File: src/rtl/kws_pkg.sv
// Shared types and helpers for the keyword-spotting classifier back end.
// Holds the class enum, fixed-width integer typedefs, the FSM state encoding
// and the saturating round-half-up requantizer used on every logit.
package kws_pkg;

    localparam int KWS_NUM_CLASSES = 4;

    typedef enum logic [1:0] {
        CLS_SILENCE = 2'd0,
        CLS_UNKNOWN = 2'd1,
        CLS_YES     = 2'd2,
        CLS_NO      = 2'd3
    } kws_class_e;

    typedef logic signed [7:0]  int8_t;
    typedef logic signed [31:0] int32_t;

    typedef enum logic [2:0] {
        ST_IDLE,
        ST_BIAS_RD,
        ST_BIAS_CAP,
        ST_MAC,
        ST_DRAIN,
        ST_REQUANT,
        ST_FINISH
    } fc_state_e;

    // Round half up, arithmetic right shift, clamp to int8.
    // Done in 64 bits so the rounding add can never wrap for a 32-bit acc.
    function automatic int8_t requant(input logic signed [63:0] acc, input int shift);
        logic signed [63:0] rnd;
        logic signed [63:0] res;
        rnd = acc + (64'sd1 <<< (shift - 1));
        res = rnd >>> shift;
        if (res > 64'sd127) begin
            return 8'sh7f;
        end else if (res < -64'sd128) begin
            return 8'sh80;
        end
        return $signed(res[7:0]);
    endfunction

endpackage

File: src/rtl/fc_mac_unit.sv
// Zero-point subtract, 9x8 signed multiply and wrapping accumulator.
// Latency: product of the current x/w is folded into acc at the next edge.
// No backpressure: load has priority over acc_en, otherwise acc holds.
// Ports: clk/rst, load + load_val (bias preload), acc_en, x/w int8 operands,
//        acc accumulator output.
module fc_mac_unit
    import kws_pkg::*;
#(
    parameter int ACC_W = 32,
    parameter int IN_ZP = 0
) (
    input  logic                    clk,
    input  logic                    rst,
    input  logic                    load,
    input  logic signed [ACC_W-1:0] load_val,
    input  logic                    acc_en,
    input  int8_t                   x,
    input  int8_t                   w,
    output logic signed [ACC_W-1:0] acc
);

    localparam logic signed [8:0] ZP9 = 9'(IN_ZP);

    logic signed [8:0]  diff;
    logic signed [16:0] diff17;
    logic signed [16:0] w17;
    logic signed [16:0] prod;

    // Worst-case |diff| = 255, |w| = 128, so the product always fits 17 bits.
    assign diff   = 9'(x) - ZP9;
    assign diff17 = 17'(diff);
    assign w17    = 17'(w);
    assign prod   = diff17 * w17;

    always_ff @(posedge clk) begin
        if (rst) begin
            acc <= '0;
        end else if (load) begin
            acc <= load_val;
        end else if (acc_en) begin
            acc <= acc + ACC_W'(prod);
        end
    end

endmodule

File: src/rtl/fc_classifier.sv
// Fully-connected classifier: per-class int8 dot product + bias, requantized logits, argmax.
// Latency: done pulses NUM_CLASSES*(IN_LEN+4)+1 cycles after start is accepted.
// No backpressure: logits are one-cycle strobes; start is ignored while busy.
// Ports: start/busy/done control; in_ram, w_rom, b_rom one-cycle-latency read ports;
//        logit_valid/idx/data stream; class_id/class_score argmax result.
module fc_classifier
    import kws_pkg::*;
#(
    parameter int IN_LEN      = 4000,
    parameter int NUM_CLASSES = KWS_NUM_CLASSES,
    parameter int ADDR_W      = 13,
    parameter int W_ADDR_W    = 14,
    parameter int ACC_W       = 32,
    parameter int IN_ZP       = 0,
    parameter int OUT_SHIFT   = 8
) (
    input  logic                           clk,
    input  logic                           rst,
    input  logic                           start,
    output logic                           busy,
    output logic                           done,
    output logic [ADDR_W-1:0]              in_ram_addr,
    input  logic signed [7:0]              in_ram_rdata,
    output logic [W_ADDR_W-1:0]            w_rom_addr,
    input  logic signed [7:0]              w_rom_rdata,
    output logic [$clog2(NUM_CLASSES)-1:0] b_rom_addr,
    input  logic signed [31:0]             b_rom_rdata,
    output logic                           logit_valid,
    output logic [$clog2(NUM_CLASSES)-1:0] logit_idx,
    output logic signed [7:0]              logit_data,
    output logic [$clog2(NUM_CLASSES)-1:0] class_id,
    output logic signed [7:0]              class_score
);

    localparam int CLS_W = $clog2(NUM_CLASSES);

    fc_state_e               state;
    fc_state_e               state_nxt;

    logic [CLS_W-1:0]        c;
    logic [ADDR_W-1:0]       j;
    logic [W_ADDR_W-1:0]     wptr;
    logic [ADDR_W-1:0]       in_addr_hold;
    logic [W_ADDR_W-1:0]     w_addr_hold;
    logic [CLS_W-1:0]        b_addr_hold;

    int8_t                   max_score;
    logic [CLS_W-1:0]        max_id;

    logic signed [ACC_W-1:0] acc;
    int8_t                   r;
    logic                    last_j;
    logic                    last_c;
    logic                    mac_load;
    logic                    mac_acc;

    assign last_j = (j == ADDR_W'(IN_LEN - 1));
    assign last_c = (c == CLS_W'(NUM_CLASSES - 1));
    assign r      = requant(64'(acc), OUT_SHIFT);

    fc_mac_unit #(
        .ACC_W (ACC_W),
        .IN_ZP (IN_ZP)
    ) u_mac (
        .clk      (clk),
        .rst      (rst),
        .load     (mac_load),
        .load_val (ACC_W'(b_rom_rdata)),
        .acc_en   (mac_acc),
        .x        (in_ram_rdata),
        .w        (w_rom_rdata),
        .acc      (acc)
    );

    // State register
    always_ff @(posedge clk) begin
        if (rst) begin
            state <= ST_IDLE;
        end else begin
            state <= state_nxt;
        end
    end

    // Next-state logic
    always_comb begin
        state_nxt = state;
        case (state)
            ST_IDLE:     if (start) state_nxt = ST_BIAS_RD;
            ST_BIAS_RD:  state_nxt = ST_BIAS_CAP;
            ST_BIAS_CAP: state_nxt = ST_MAC;
            ST_MAC:      if (last_j) state_nxt = ST_DRAIN;
            ST_DRAIN:    state_nxt = ST_REQUANT;
            ST_REQUANT:  state_nxt = last_c ? ST_FINISH : ST_BIAS_RD;
            ST_FINISH:   state_nxt = ST_IDLE;
            default:     state_nxt = ST_IDLE;
        endcase
    end

    // Output / control decode. Addresses show the live counter only while
    // they are being issued and otherwise replay the last issued value.
    always_comb begin
        mac_load    = 1'b0;
        mac_acc     = 1'b0;
        in_ram_addr = in_addr_hold;
        w_rom_addr  = w_addr_hold;
        b_rom_addr  = b_addr_hold;
        case (state)
            ST_BIAS_RD:  b_rom_addr = c;
            ST_BIAS_CAP: mac_load = 1'b1;
            ST_MAC: begin
                in_ram_addr = j;
                w_rom_addr  = wptr;
                // Read data trails the address by one cycle, so the first
                // MAC cycle has nothing to accumulate yet.
                mac_acc     = (j != '0);
            end
            ST_DRAIN:    mac_acc = 1'b1;
            default: ;
        endcase
    end

    // Counters, argmax and registered outputs
    always_ff @(posedge clk) begin
        if (rst) begin
            c            <= '0;
            j            <= '0;
            wptr         <= '0;
            in_addr_hold <= '0;
            w_addr_hold  <= '0;
            b_addr_hold  <= '0;
            max_score    <= '0;
            max_id       <= '0;
            busy         <= 1'b0;
            done         <= 1'b0;
            logit_valid  <= 1'b0;
            logit_idx    <= '0;
            logit_data   <= '0;
            class_id     <= '0;
            class_score  <= '0;
        end else begin
            logit_valid <= 1'b0;
            done        <= 1'b0;
            case (state)
                ST_IDLE: begin
                    if (start) begin
                        c         <= '0;
                        wptr      <= '0;
                        max_score <= 8'sh80;
                        max_id    <= '0;
                        busy      <= 1'b1;
                    end
                end
                ST_BIAS_RD: begin
                    b_addr_hold <= c;
                end
                ST_BIAS_CAP: begin
                    j <= '0;
                end
                ST_MAC: begin
                    in_addr_hold <= j;
                    w_addr_hold  <= wptr;
                    j            <= j + ADDR_W'(1);
                    // wptr runs across class boundaries (class-major layout),
                    // so no c*IN_LEN base address is ever needed.
                    wptr         <= wptr + W_ADDR_W'(1);
                end
                ST_REQUANT: begin
                    logit_valid <= 1'b1;
                    logit_idx   <= c;
                    logit_data  <= r;
                    // Strict compare: on ties the earlier (lower) class wins.
                    if (r > max_score) begin
                        max_score <= r;
                        max_id    <= c;
                    end
                    if (!last_c) begin
                        c <= c + CLS_W'(1);
                    end
                end
                ST_FINISH: begin
                    done        <= 1'b1;
                    busy        <= 1'b0;
                    class_id    <= max_id;
                    class_score <= max_score;
                end
                default: ;
            endcase
        end
    end

endmodule

File: config.mk
export PLATFORM = ihp-sg13g2
export DESIGN_NAME = fc_classifier
export DESIGN_NICKNAME = d
export VERILOG_FILES = /design/src/rtl/kws_pkg.sv /design/src/rtl/fc_mac_unit.sv /design/src/rtl/fc_classifier.sv
export SDC_FILE = /design/constraint.sdc
export NUM_CORES = 1
export LEC_CHECK = 0
export ABC_AREA = 1
export BUFFER_PORTS_ARGS = -buffer_cell sg13g2_buf_2
export CELL_PAD_IN_SITES_DETAIL_PLACEMENT = 2
export CELL_PAD_IN_SITES_GLOBAL_PLACEMENT = 2
export CORE_MARGIN = 24
export CORE_UTILIZATION = 42
export DETAILED_ROUTE_END_ITERATION = 7
export PLACE_DENSITY = 0.95
export SETUP_SLACK_MARGIN = 0.2
export SYNTH_ARGS = -nofsm -noshare
export SYNTH_HDL_FRONTEND = slang
export SYNTH_HIERARCHICAL = 1
export SYNTH_SLANG_ARGS = --single-unit
File: constraint.sdc
create_clock -name clk -period 8.4 [get_ports clk]
set_clock_uncertainty 0.05 [all_clocks]
set_input_delay 0.84 -clock clk [delete_from_list [all_inputs] [get_ports clk]]
set_output_delay 0.84 -clock clk [all_outputs]
set_load 0.02 [all_outputs]
==> results of run 1 <==
## registers in the layout (all words and copies together) (netlist names)
name	count
max_score	8
b_addr_hold	2
w_addr_hold	14
j	13
in_addr_hold	13
wptr	14
state	3
max_id	2
done	1
class_score	8
c	2
logit_data	8
logit_idx	2
u_mac/acc	32
logit_valid	1
busy	1
class_id	2
## cells by family (layout without fill, tap and decap cells)
logic type | Yosys count | count (layout) | share of synthesized area (%)
buf+inv | 323 | 476 | 10.99
flops | 126 | 126 | 27.95
simple gates | 753 | 753 | 28.65
other cells | 2 | 126 | 0.06572
xor+xnor | 246 | 246 | 16.17
compound gates | 346 | 346 | 16.18
## layer usage
metal   vias up  part of all wire (%)  GRT usage, %
Metal1     6254                     -             -
Metal2     5739                    58         27.27
Metal5        -                     0             0
Metal3      182                    40         14.73
Metal4        0                   2.1       0.08383
## tightest hold or removal path, delay by kind of cell (launching register included)
| family | cells | cell delay [ns] |
|---|---|---|
| flip-flops | 1 | 0.18 |
| AO/OA/AOI/OAI | 1 | 0.05 |
| buffers and inverters | 1 | 0.04 |
## layout make-up
cell class | instances | area [sq um]
timing repair buffer | 177 | 1470
clock inverter | 2 | 10.89
clock buffer | 49 | 1504
inverter | 248 | 1408
sequential | 126 | 6173
multi-input combinational | 1345 | 13470
fill | 3634 | 26970
tie | 126 | 914.5
## final timing paths
path | from | end | slack [ns]
worst max-delay path | w_rom_rdata[1] | u_mac/acc[30]$_SDFFE_PP0P_ | 3.82
worst min-delay path | class_id[0]$_SDFFE_PP0P_ | class_id[0]$_SDFFE_PP0P_ | 0.26
worst max register to register | u_mac/acc[6]$_SDFFE_PP0P_ | u_mac/acc[30]$_SDFFE_PP0P_ | 4.51
worst min register to register | class_id[0]$_SDFFE_PP0P_ | class_id[0]$_SDFFE_PP0P_ | 0.26
## cells in the final DEF (no fill, tap or decap), types with 75 or more instances in the layout
cell type  count
xor2_1        90
buf_2        102
inv_1        232
tiehi        126
nand3_1       78
dfrbpq_1     126
nor2_1       195
a21oi_1      166
buf_1         75
nand2_1      237
xnor2_1      156
## cell usage after synthesis, types with 3 or more instances
master,instances
nand2b_2,7
nor3_2,3
nor2_1,195
nor2b_1,39
inv_4,4
a21oi_1,166
nor2_2,9
inv_2,13
buf_1,43
buf_4,5
nand4_1,9
xor2_1,90
nor4_1,8
buf_8,24
a221oi_1,18
nand2_1,237
nand3_1,78
a21o_1,44
a21oi_2,17
and2_1,36
xnor2_1,156
a22oi_1,47
nand2b_1,33
nand2_2,70
nand3b_1,8
inv_1,230
o21ai_1,54
dfrbpq_1,126
nor3_1,16
## metrics by stage
step	utilization (%)	cell area, sq um	hold WS [ns]
4_1_cts	48.05	24950	0.2600
3_3_place_gp	45.14	23440	0.2334
6_report	48.05	24950	0.2585
2_1_floorplan	-	22990	0.2277
5_1_grt	48.05	24950	0.2793
3_5_place_dp	45.14	23440	0.2339
## power groups by stage
| stage | Combinational [mW] | Sequential, mW | Clock (mW) |
|---|---|---|---|
| floorplan | 1.25 | 0.908 | 0 |
| global placement | 1.44 | 0.921 | 0 |
| detailed placement | 1.53 | 0.924 | 0 |
| CTS | 1.56 | 0.918 | 0.826 |
| global route | 1.75 | 0.922 | 0.863 |
| finish | 1.56 | 0.917 | 0.823 |
==> summary.txt, run 1 <==
GRT
  – Antenna violations before repair: 0
  – Largest net degree at the start of global routing: 17
  – Grt ovf: 0
  – First-pass GRT wire length: 93.02 mm
  – Total global-route track usage: 10.19%
  – Number of global-route vias before repair: 13070

Pwr
  – Pint: between 2 and 2.5 mW
  – Worst IR drop on VDD: 3.455 mV
  – P_sw: about 1.3 mW
  – Clock power share: roughly a quarter
  – Sw Ratio: 37.89%
  – Logic pwr share: between 40% and 50%
  – Leak pwr: 1744 nW
  – Total power: around 3.3 mW
  – Pwr dens: 132.3 nW/um^2
  – Sequential share of power: between 20% and 30%

Die
  – Core area: 51930 sq um
  – Tapcell count: 0
  – I/O pin count: approximately 100
  – Chip height: ~280 um
  – Die ar.: between 70000 and 80000 sq um
  – Initial Utilization: a little over two fifths
  – # rows: 60
  – Die X: 277.3 um

Synth
  – Warnings from Yosys: 4
  – Synth area leader: dfrbpq_1
  – Top FF cell, synth: dfrbpq_1
  – Seq/Total Area, Yosys: 27.95%
  – Mapped Cells: 1796
  – Yosys reg bits: 126
  – Post-Syn Area per Cell: 12.30 sq um
  – Unique masters post-synth: 37
  – Synth top area cells: dfrbpq_1 (28%), xnor2_1 (10%), nand2_1 (7.8%)
  – Yosys top cell area share: 27.95%
  – Mapped Area: 22090 sq um

Finish
  – Antenna cells: 0
  – Nets: 2124
  – Layout area overhead: 12.97%
  – Share of cells above drive strength 1: 13.36%
  – Post-route insts no fill: 2073

Clock tree
  – Setup Fix Bufs, Post-CTS: 0
  – Longest Clk Path Bufs: 3
  – Clock Latency Late Sink: roughly 0.39 ns
  – Worst-path clk slew: 0.03 ns
  – Post_cts resized: 0
  – Inserted Clock Buffers: 49
  – Clk root buf: buf_8
  – CTS H-Tree Depth: 5
  – CTS tree: built
  – Cts hold-fix bufs: 0
  – Clk sinks: ~130

Detailed routing
  – Metal4 WL: 1.228 mm
  – Iteration-0 DRC Markers: 539
  – Drt drc: 0
  – Metal3 WL: 24.00 mm
  – Final antenna-violating net count: 0
  – Routed len/inst: roughly 29 um
  – First drt pass iteration count: 4
  – Vias: about 12000
  – Routed length on Metal2: roughly 34 mm
  – DRT Wirelength: slightly below 60 mm
  – Via/cell ratio: a little under 6

Critical path
  – Critical Path AT: 4.77 ns
  – Delay of the slowest critical-path stage: around 0.25 ns
  – Worst-path maximum fanout: 8
  – Critical Path Stages: 26
  – Crit Path Category: input port to flip-flop
  – Critical path's most frequent cell: buf_1
  – Worst reg2reg path depth: 35
  – Startpoint Class: input port
  – Critical path endpoint category: flip-flop
  – CP delay by family, top: buffers and inverters
  – Worst path bufs/invs: 9
  – Slowest stage cell, crit path: buf_1
  – Critical Path RT: ~8.6 ns

Flow run
  – Max-cap viol count: 0

Placed design
  – Place WS: 3.450 ns
  – Global placer's final weighted congestion: 0.5238
  – Placed cell count: 2022
  – Detailed placement HPWL: 45.53 mm
  – Port Buf Inserts: 102

Status
  – Failing checks: max-fanout violations
  – Status: finished, violations left

Timing
  – Fmax: 0.2183 GHz
  – Worst relative slew slack: about four fifths
  – Fin crit share: 54.54%
  – Fin worst setup slack: approximately 3.8 ns
  – Setup violators final: 0
  – Setup TNS: 0 ns
  – Final min period: 4.582 ns
  – Pins Over Slew Limit: 0
  – Final hold violation count: 0
  – Max-fanout violation count: 1
  – RSZ-0062 raised after global routing: no
  – Worst-Margin Slew: 0.5174 ns

Min path
  – Hold Path Class: flip-flop to flip-flop
  – Hold Path Cell Cnt: 2
No activity file was read; power rests on OpenSTA's default activity.
==> run 2, diff against run 1 <==
--- a/config.mk
+++ b/config.mk
@@ -10,9 +10,9 @@
 export CELL_PAD_IN_SITES_DETAIL_PLACEMENT = 2
 export CELL_PAD_IN_SITES_GLOBAL_PLACEMENT = 2
 export CORE_MARGIN = 24
-export CORE_UTILIZATION = 42
+export CORE_UTILIZATION = 39
 export DETAILED_ROUTE_END_ITERATION = 7
-export PLACE_DENSITY = 0.95
+export PLACE_DENSITY = 0.9
 export SETUP_SLACK_MARGIN = 0.2
 export SYNTH_ARGS = -nofsm -noshare
 export SYNTH_HDL_FRONTEND = slang
==> constraint.sdc (replaced) <==
create_clock -name clk -period 4.55 [get_ports clk]
set_clock_uncertainty 0.05 [all_clocks]
set_input_delay 0.455 -clock clk [delete_from_list [all_inputs] [get_ports clk]]
set_output_delay 0.455 -clock clk [all_outputs]
set_load 0.02 [all_outputs]
==> run 2 against run 1 <==
Effect of this change:
- the run still ends with max-fanout violations unresolved
- total power increased by 83%
- routed wire length fell by 6.0%
- sequential share of layout area about the same
- final cell count is 0.19% higher
- largest cell class unchanged
- critical path type unchanged
- sequential cell count unchanged
- non-clock buffer count grew 4
- first-iteration DRC count is 20% higher
- utilization fell by 3.2 points
- setup slack got worse by 3.3 ns
- die area up 6.3%
- sequential power grew 84%
- highest routed layer is now Metal5
- clock-buffer cell count is the same
==> summary.txt, run 2 (synthesis results as in run 1) <==
Finish
  – Largest register by flop count: u_mac/acc
  – Layout area overhead: 13.12%
  – Antenna cells: 0
  – Most frequent cells in the layout: nand2_1 (237), inv_1 (232), nor2_1 (195), a21oi_1 (166), xnor2_1 (156)
  – Share of cells above drive strength 1: 13.43%
  – Leading cell type in the layout, fill and taps excluded: nand2_1
  – Nets: 2128
  – Max reg flops: 32
  – Biggest regs: u_mac/acc: 32 flops, w_addr_hold: 14 flops, wptr: 14 flops

GRT
  – Largest net degree at the start of global routing: 17
  – Number of global-route vias before repair: around 13000
  – Metal4 usage: 0.005260%
  – Grt ovf: 0
  – Metal3 Track Usage GR: 13.83%
  – Antenna violations before repair: 0
  – GRT busiest layer: Metal2
  – GR Util Metal2: between 20% and 30%
  – First-pass GRT wire length: 88.52 mm
  – Total global-route track usage: a little under a tenth

Critical path
  – Critical Path RT: 4.74 ns
  – Critical path endpoint category: flip-flop
  – Critical path's most frequent cell: nand2_2
  – Crit Path Category: input port to flip-flop
  – Startpoint Class: input port
  – Slowest stage cell, crit path: xor2_1
  – Worst-path maximum fanout: 6
  – Critical Path AT: 4.21 ns
  – Delay of the slowest critical-path stage: 0.18 ns

Clock tree
  – Inserted Clock Buffers: between 40 and 50
  – Clk sinks: ~130
  – Longest Clk Path Bufs: 3
  – CTS H-Tree Depth: 5
  – Clk root buf: buf_8
  – Worst-path clk slew: 0.03 ns
  – Clock Latency Late Sink: 0.37 ns
  – CTS tree: built
  – Cts hold-fix bufs: 0

Die
  – I/O pin count: just over 100
  – Chip height: 286.0 um
  – # rows: 62
  – Initial Utilization: around 40%
  – Die ar.: 81790 sq um
  – Core area: 55680 sq um
  – Die X: 286.0 um
  – Tapcell count: 0

Detailed routing
  – Routed len/inst: 26.89 um
  – DRT Wirelength: 55.85 mm
  – Via/cell ratio: 5.705
  – Drt drc: 0
  – Final antenna-violating net count: 0
  – Vias: 11850
  – First drt pass iteration count: 5
  – Iteration-0 DRC Markers: 648

Timing
  – Setup violators final: 0
  – RSZ-0062 raised after global routing: yes
  – Pins Over Slew Limit: 0
  – Final hold violation count: 0
  – Fin crit share: around nine tenths
  – Setup TNS: 0 ns
  – Max-fanout violation count: 1
  – Worst relative slew slack: 80.22%
  – Worst-Margin Slew: 0.4960 ns
  – Final min period: 4.021 ns
  – Fmax: 0.2487 GHz

Pwr
  – Pwr dens: around 240 nW/um^2
  – Total power: 6.026 mW
  – Worst IR drop on VDD: 12.01 mV
  – Leak pwr: a little under 2000 nW

Status
  – Failing checks: max-fanout violations
  – Status: finished, violations left

Min path
  – Hold Path Class: input port to flip-flop

Flow run
  – Max-cap viol count: 0

Placed design
  – Global placer's final weighted congestion: around 0.53
  – Port Buf Inserts: 102
  – Detailed placement HPWL: ~44 mm
-- run 2: cell count changes in the layout (fill, tap and decap cells not counted), sizes merged --
| cell | before | now |
|---|---|---|
| buf | 226 | 230 |
-- run 2: layer usage --
metal   vias up  wire (um)
Metal5        -          9
Metal4        2        608
Metal3      100      23700
Metal2     5496      31530
Metal1     6252          -
-- run 2: power breakdown --
part           total (mW)  switching, mW  internal, mW
logic                2.84           1.72          1.12
clock network        1.50          0.452          1.04
registers            1.69         0.0664          1.63
total                6.03           2.24          3.79
-- run 2: what timing repair did --
item | CTS | global route
setup endpoints to repair | 0 | 5
gates resized for setup | 0 | 2
setup buffers | 0 | 8
-- run 2: final cells by class --
type	count	area [sq um]
tie	126	914.5
timing repair buffer	181	1502
sequential	126	6173
fill	3964	30700
multi-input combinational	1345	13470
clock inverter	2	10.89
clock buffer	49	1504
inverter	248	1408
-- run 2: final timing paths --
check	slack, ns	cells past startpoint	endpoint	start
worst max-delay path	0.53	38	u_mac/acc[30]$_SDFFE_PP0P_	w_rom_rdata[1]
worst min-delay path	0.20	2	w_addr_hold[1]$_SDFF_PP0_	rst
worst max register to register	0.78	36	u_mac/acc[30]$_SDFFE_PP0P_	u_mac/acc[5]$_SDFFE_PP0P_
worst min register to register	0.25	2	busy$_SDFFE_PP0P_	busy$_SDFFE_PP0P_
-- run 2: critical path, delay by kind of cell --
family                    cells  cell delay, ns
xor gates and xnor gates      5            0.79
buffers and inverters         4            0.38
and+or+nand+nor              22            1.70
AOI/OAI and AO/OA             7            0.87
-- run 2: through the flow --
| step | worst slack (ns) | hold WS (ns) | util (%) | std cells | area, sq um |
|---|---|---|---|---|---|
| 2_1_floorplan | 0.9392 | 0.2277 | - | 1920 | 22990 |
| 3_3_place_gp | 0.3793 | 0.2416 | 42.04 | 2018 | 23410 |
| 3_5_place_dp | 0.1024 | 0.2490 | 42.04 | 2018 | 23410 |
| 4_1_cts | 0.4937 | 0.1710 | 44.76 | 2069 | 24920 |
| 5_1_grt | 0.1123 | 0.1659 | 44.87 | 2077 | 24990 |
| 6_report | 0.5291 | 0.2031 | 44.87 | 2077 | 24990 |
==> run 3, diff against run 2 <==
--- a/config.mk
+++ b/config.mk
@@ -11,6 +11,7 @@
 export CELL_PAD_IN_SITES_GLOBAL_PLACEMENT = 2
 export CORE_MARGIN = 24
 export CORE_UTILIZATION = 39
+export CTS_CLUSTER_SIZE = 4
 export DETAILED_ROUTE_END_ITERATION = 7
 export PLACE_DENSITY = 0.9
 export SETUP_SLACK_MARGIN = 0.2
==> constraint.sdc (replaced) <==
create_clock -name clk -period 4.55 [get_ports clk]
set_clock_uncertainty 0.05 [all_clocks]
set_input_delay 0 -clock clk [delete_from_list [all_inputs] [get_ports clk]]
set_output_delay 0 -clock clk [all_outputs]
set_load 0.02 [all_outputs]
==> run 3 against run 2 <==
Effect of this change:
- via count grew 1.2%
- first-iteration DRC count shrank 17%
- largest power group unchanged
- the flow still finishes with violations (max-fanout violations)
- non-clock buffer count grew 30
==> summary.txt, run 3 (synthesis results as in run 1) <==
Critical path
  – Worst r2r dst: u_mac/acc[30]$_SDFFE_PP0P_
  – Critical path launch point: u_mac/acc[5]$_SDFFE_PP0P_
  – Delay of the slowest critical-path stage: around 0.25 ns
  – Worst-path maximum fanout: 4
  – FF-to-FF setup slack: 0.71 ns
  – FF-to-FF Start: u_mac/acc[5]$_SDFFE_PP0P_
  – Critical Path Stages: 33
  – CP delay by family, top: simple AND/OR/NAND/NOR gates
  – Critical Path AT: 4.02 ns
  – Worst reg2reg path depth: 33
  – Crit Path Category: flip-flop to flip-flop
  – Slowest stage cell, crit path: a21oi_1
  – Worst path bufs/invs: 2
  – Critical path endpoint category: flip-flop
  – Startpoint Class: flip-flop
  – Crit path to: u_mac/acc[30]$_SDFFE_PP0P_
  – Critical path's most frequent cell: nand2_2
  – Critical Path RT: 4.73 ns

Timing
  – Final min period: 3.836 ns
  – Max-fanout violation count: 1
  – Worst relative slew slack: 79.57%
  – Pins Over Slew Limit: 0
  – Fin worst setup slack: 0.7142 ns
  – RSZ-0062 raised after global routing: no
  – Setup violators final: 0
  – Fin crit share: 84.30%
  – Final hold violation count: 0
  – Setup TNS: 0 ns
  – Fmax: 0.2607 GHz
  – Worst-Margin Slew: 0.5122 ns

Clock tree
  – CTS H-Tree Depth: 5
  – Longest Clk Path Bufs: 3
  – Clk root buf: buf_8
  – Inserted Clock Buffers: 49
  – Clock Latency Late Sink: 0.38 ns
  – Worst-path clk slew: approximately 0.02 ns
  – Setup Fix Bufs, Post-CTS: 0
  – Clk sinks: 126
  – CTS tree: built

Detailed routing
  – Iteration-0 DRC Markers: between 500 and 600
  – Routed len/inst: 27.45 um
  – Via/cell ratio: roughly 5.7
  – DRT Wirelength: 57.83 mm
  – First drt pass iteration count: 5
  – Final antenna-violating net count: 0
  – Drt drc: 0
  – Vias: 12000

Finish
  – Layout area overhead: 15.52%
  – Final core utilization: 45.83%
  – Most frequent cells in the layout: nand2_1 (237), inv_1 (232), nor2_1 (195), a21oi_1 (166), xnor2_1 (156)
  – Nets: 2158
  – Max reg flops: 32
  – Share of cells above drive strength 1: a little over an eighth
  – Largest register by flop count: u_mac/acc
  – Biggest regs: u_mac/acc: 32 flops, w_addr_hold: 14 flops, wptr: 14 flops
  – Antenna cells: 0
  – Leading cell type in the layout, fill and taps excluded: nand2_1

GRT
  – Total global-route track usage: under 10%
  – Largest net degree at the start of global routing: 17
  – Grt ovf: 0
  – First-pass GRT wire length: ~90 mm
  – Antenna violations before repair: 0
  – Number of global-route vias before repair: 12950

Die
  – # rows: 62
  – I/O pin count: approximately 100
  – Initial Utilization: roughly two fifths
  – Core area: roughly 56000 sq um
  – Die X: 286.0 um
  – Die ar.: 81790 sq um
  – Chip height: 286.0 um
  – Tapcell count: 0

Placed design
  – Global placer's final weighted congestion: 0.5373
  – Detailed placement HPWL: 44.49 mm
  – Place WS: 0.5642 ns
  – Port Buf Inserts: 102

Pwr
  – Total power: 6.080 mW
  – Worst IR drop on VDD: 8.435 mV
  – Logic pwr share: 47.1%
  – P_sw: about 2.3 mW
  – Pwr dens: 238.3 nW/um^2
  – Leak pwr: 1950 nW
  – Sequential share of power: 27.8%
  – Pint: 3.799 mW
  – Sw Ratio: a little under two fifths
  – Clock power share: 25.1%

Flow run
  – Max-cap viol count: 0

Status
  – Status: finished, violations left
  – Failing checks: max-fanout violations

Min path
  – Hold Path Class: input port to flip-flop
  – Hold Path Cell Cnt: 8
-- run 3: changes by cell type in the layout (fill, tap and decap cells not counted) --
cell and delta:
dlygate4sd3_1 +35, buf_2 -2, buf_1 -3
-- run 3: what timing repair did --
action	4_1_cts	5_1_grt
hold buffers	35	0
hold endpoints to repair	44	0
gates resized for setup	0	0
-- run 3: cell type report --
cell class                 count  area, sq um
inverter                     248         1408
clock inverter                 2        10.89
sequential                   126         6173
timing repair buffer         211         2034
fill                        3918        30170
multi-input combinational   1345        13470
tie                          126        914.5
clock buffer                  49         1504
-- run 3: worst min-delay path by stage --
stage | start | end
3_5_place_dp | b_rom_rdata[27] | u_mac/acc[27]$_SDFFE_PP0P_
6_report | w_rom_rdata[1] | u_mac/acc[1]$_SDFFE_PP0P_
3_3_place_gp | b_rom_rdata[15] | u_mac/acc[15]$_SDFFE_PP0P_
4_1_cts | w_rom_rdata[0] | u_mac/acc[1]$_SDFFE_PP0P_
2_1_floorplan | rst | u_mac/acc[11]$_SDFFE_PP0P_
5_1_grt | w_rom_rdata[0] | u_mac/acc[1]$_SDFFE_PP0P_
-- run 3: worst register-to-register path, delay by kind of cell (launching register included) --
| kind | cells | stage delay, ns |
|---|---|---|
| buffers and inverters | 2 | 0.16 |
| AND/OR/NAND/NOR | 21 | 1.86 |
| AO/OA/AOI/OAI | 7 | 0.93 |
| flip-flops | 1 | 0.18 |
| XOR/XNOR | 3 | 0.55 |
-- run 3: through the flow --
| step | cells | cell area (sq um) | hold slack, ns |
|---|---|---|---|
| floorplan | 1920 | 22990 | 0.06424 |
| global placement | 2021 | 23430 | 0.1900 |
| detailed placement | 2021 | 23430 | 0.1956 |
| CTS | 2107 | 25520 | 0.1136 |
| global route | 2107 | 25520 | 0.1124 |
| finish | 2107 | 25520 | 0.1237 |
-- run 3: routing by layer --
metal / up-vias / global-route usage (%) / wire [um]
Metal1: 6313 / - / -
Metal3: 117 / 13.85 / 23800
Metal2: 5566 / 24.13 / 33210
Metal5: - / 0 / 0
Metal4: 0 / 0.1894 / 818
-- run 3: power by group through the flow --
stage                     Combinational (mW)  Sequential, mW  Clock [mW]
final                                   2.86            1.69        1.53
after global placement                  2.67            1.70           0
after global routing                    3.18            1.70        1.60
after CTS                               2.85            1.69        1.54
after floorplan                         2.31            1.68           0
after detailed placement                2.81            1.70           0
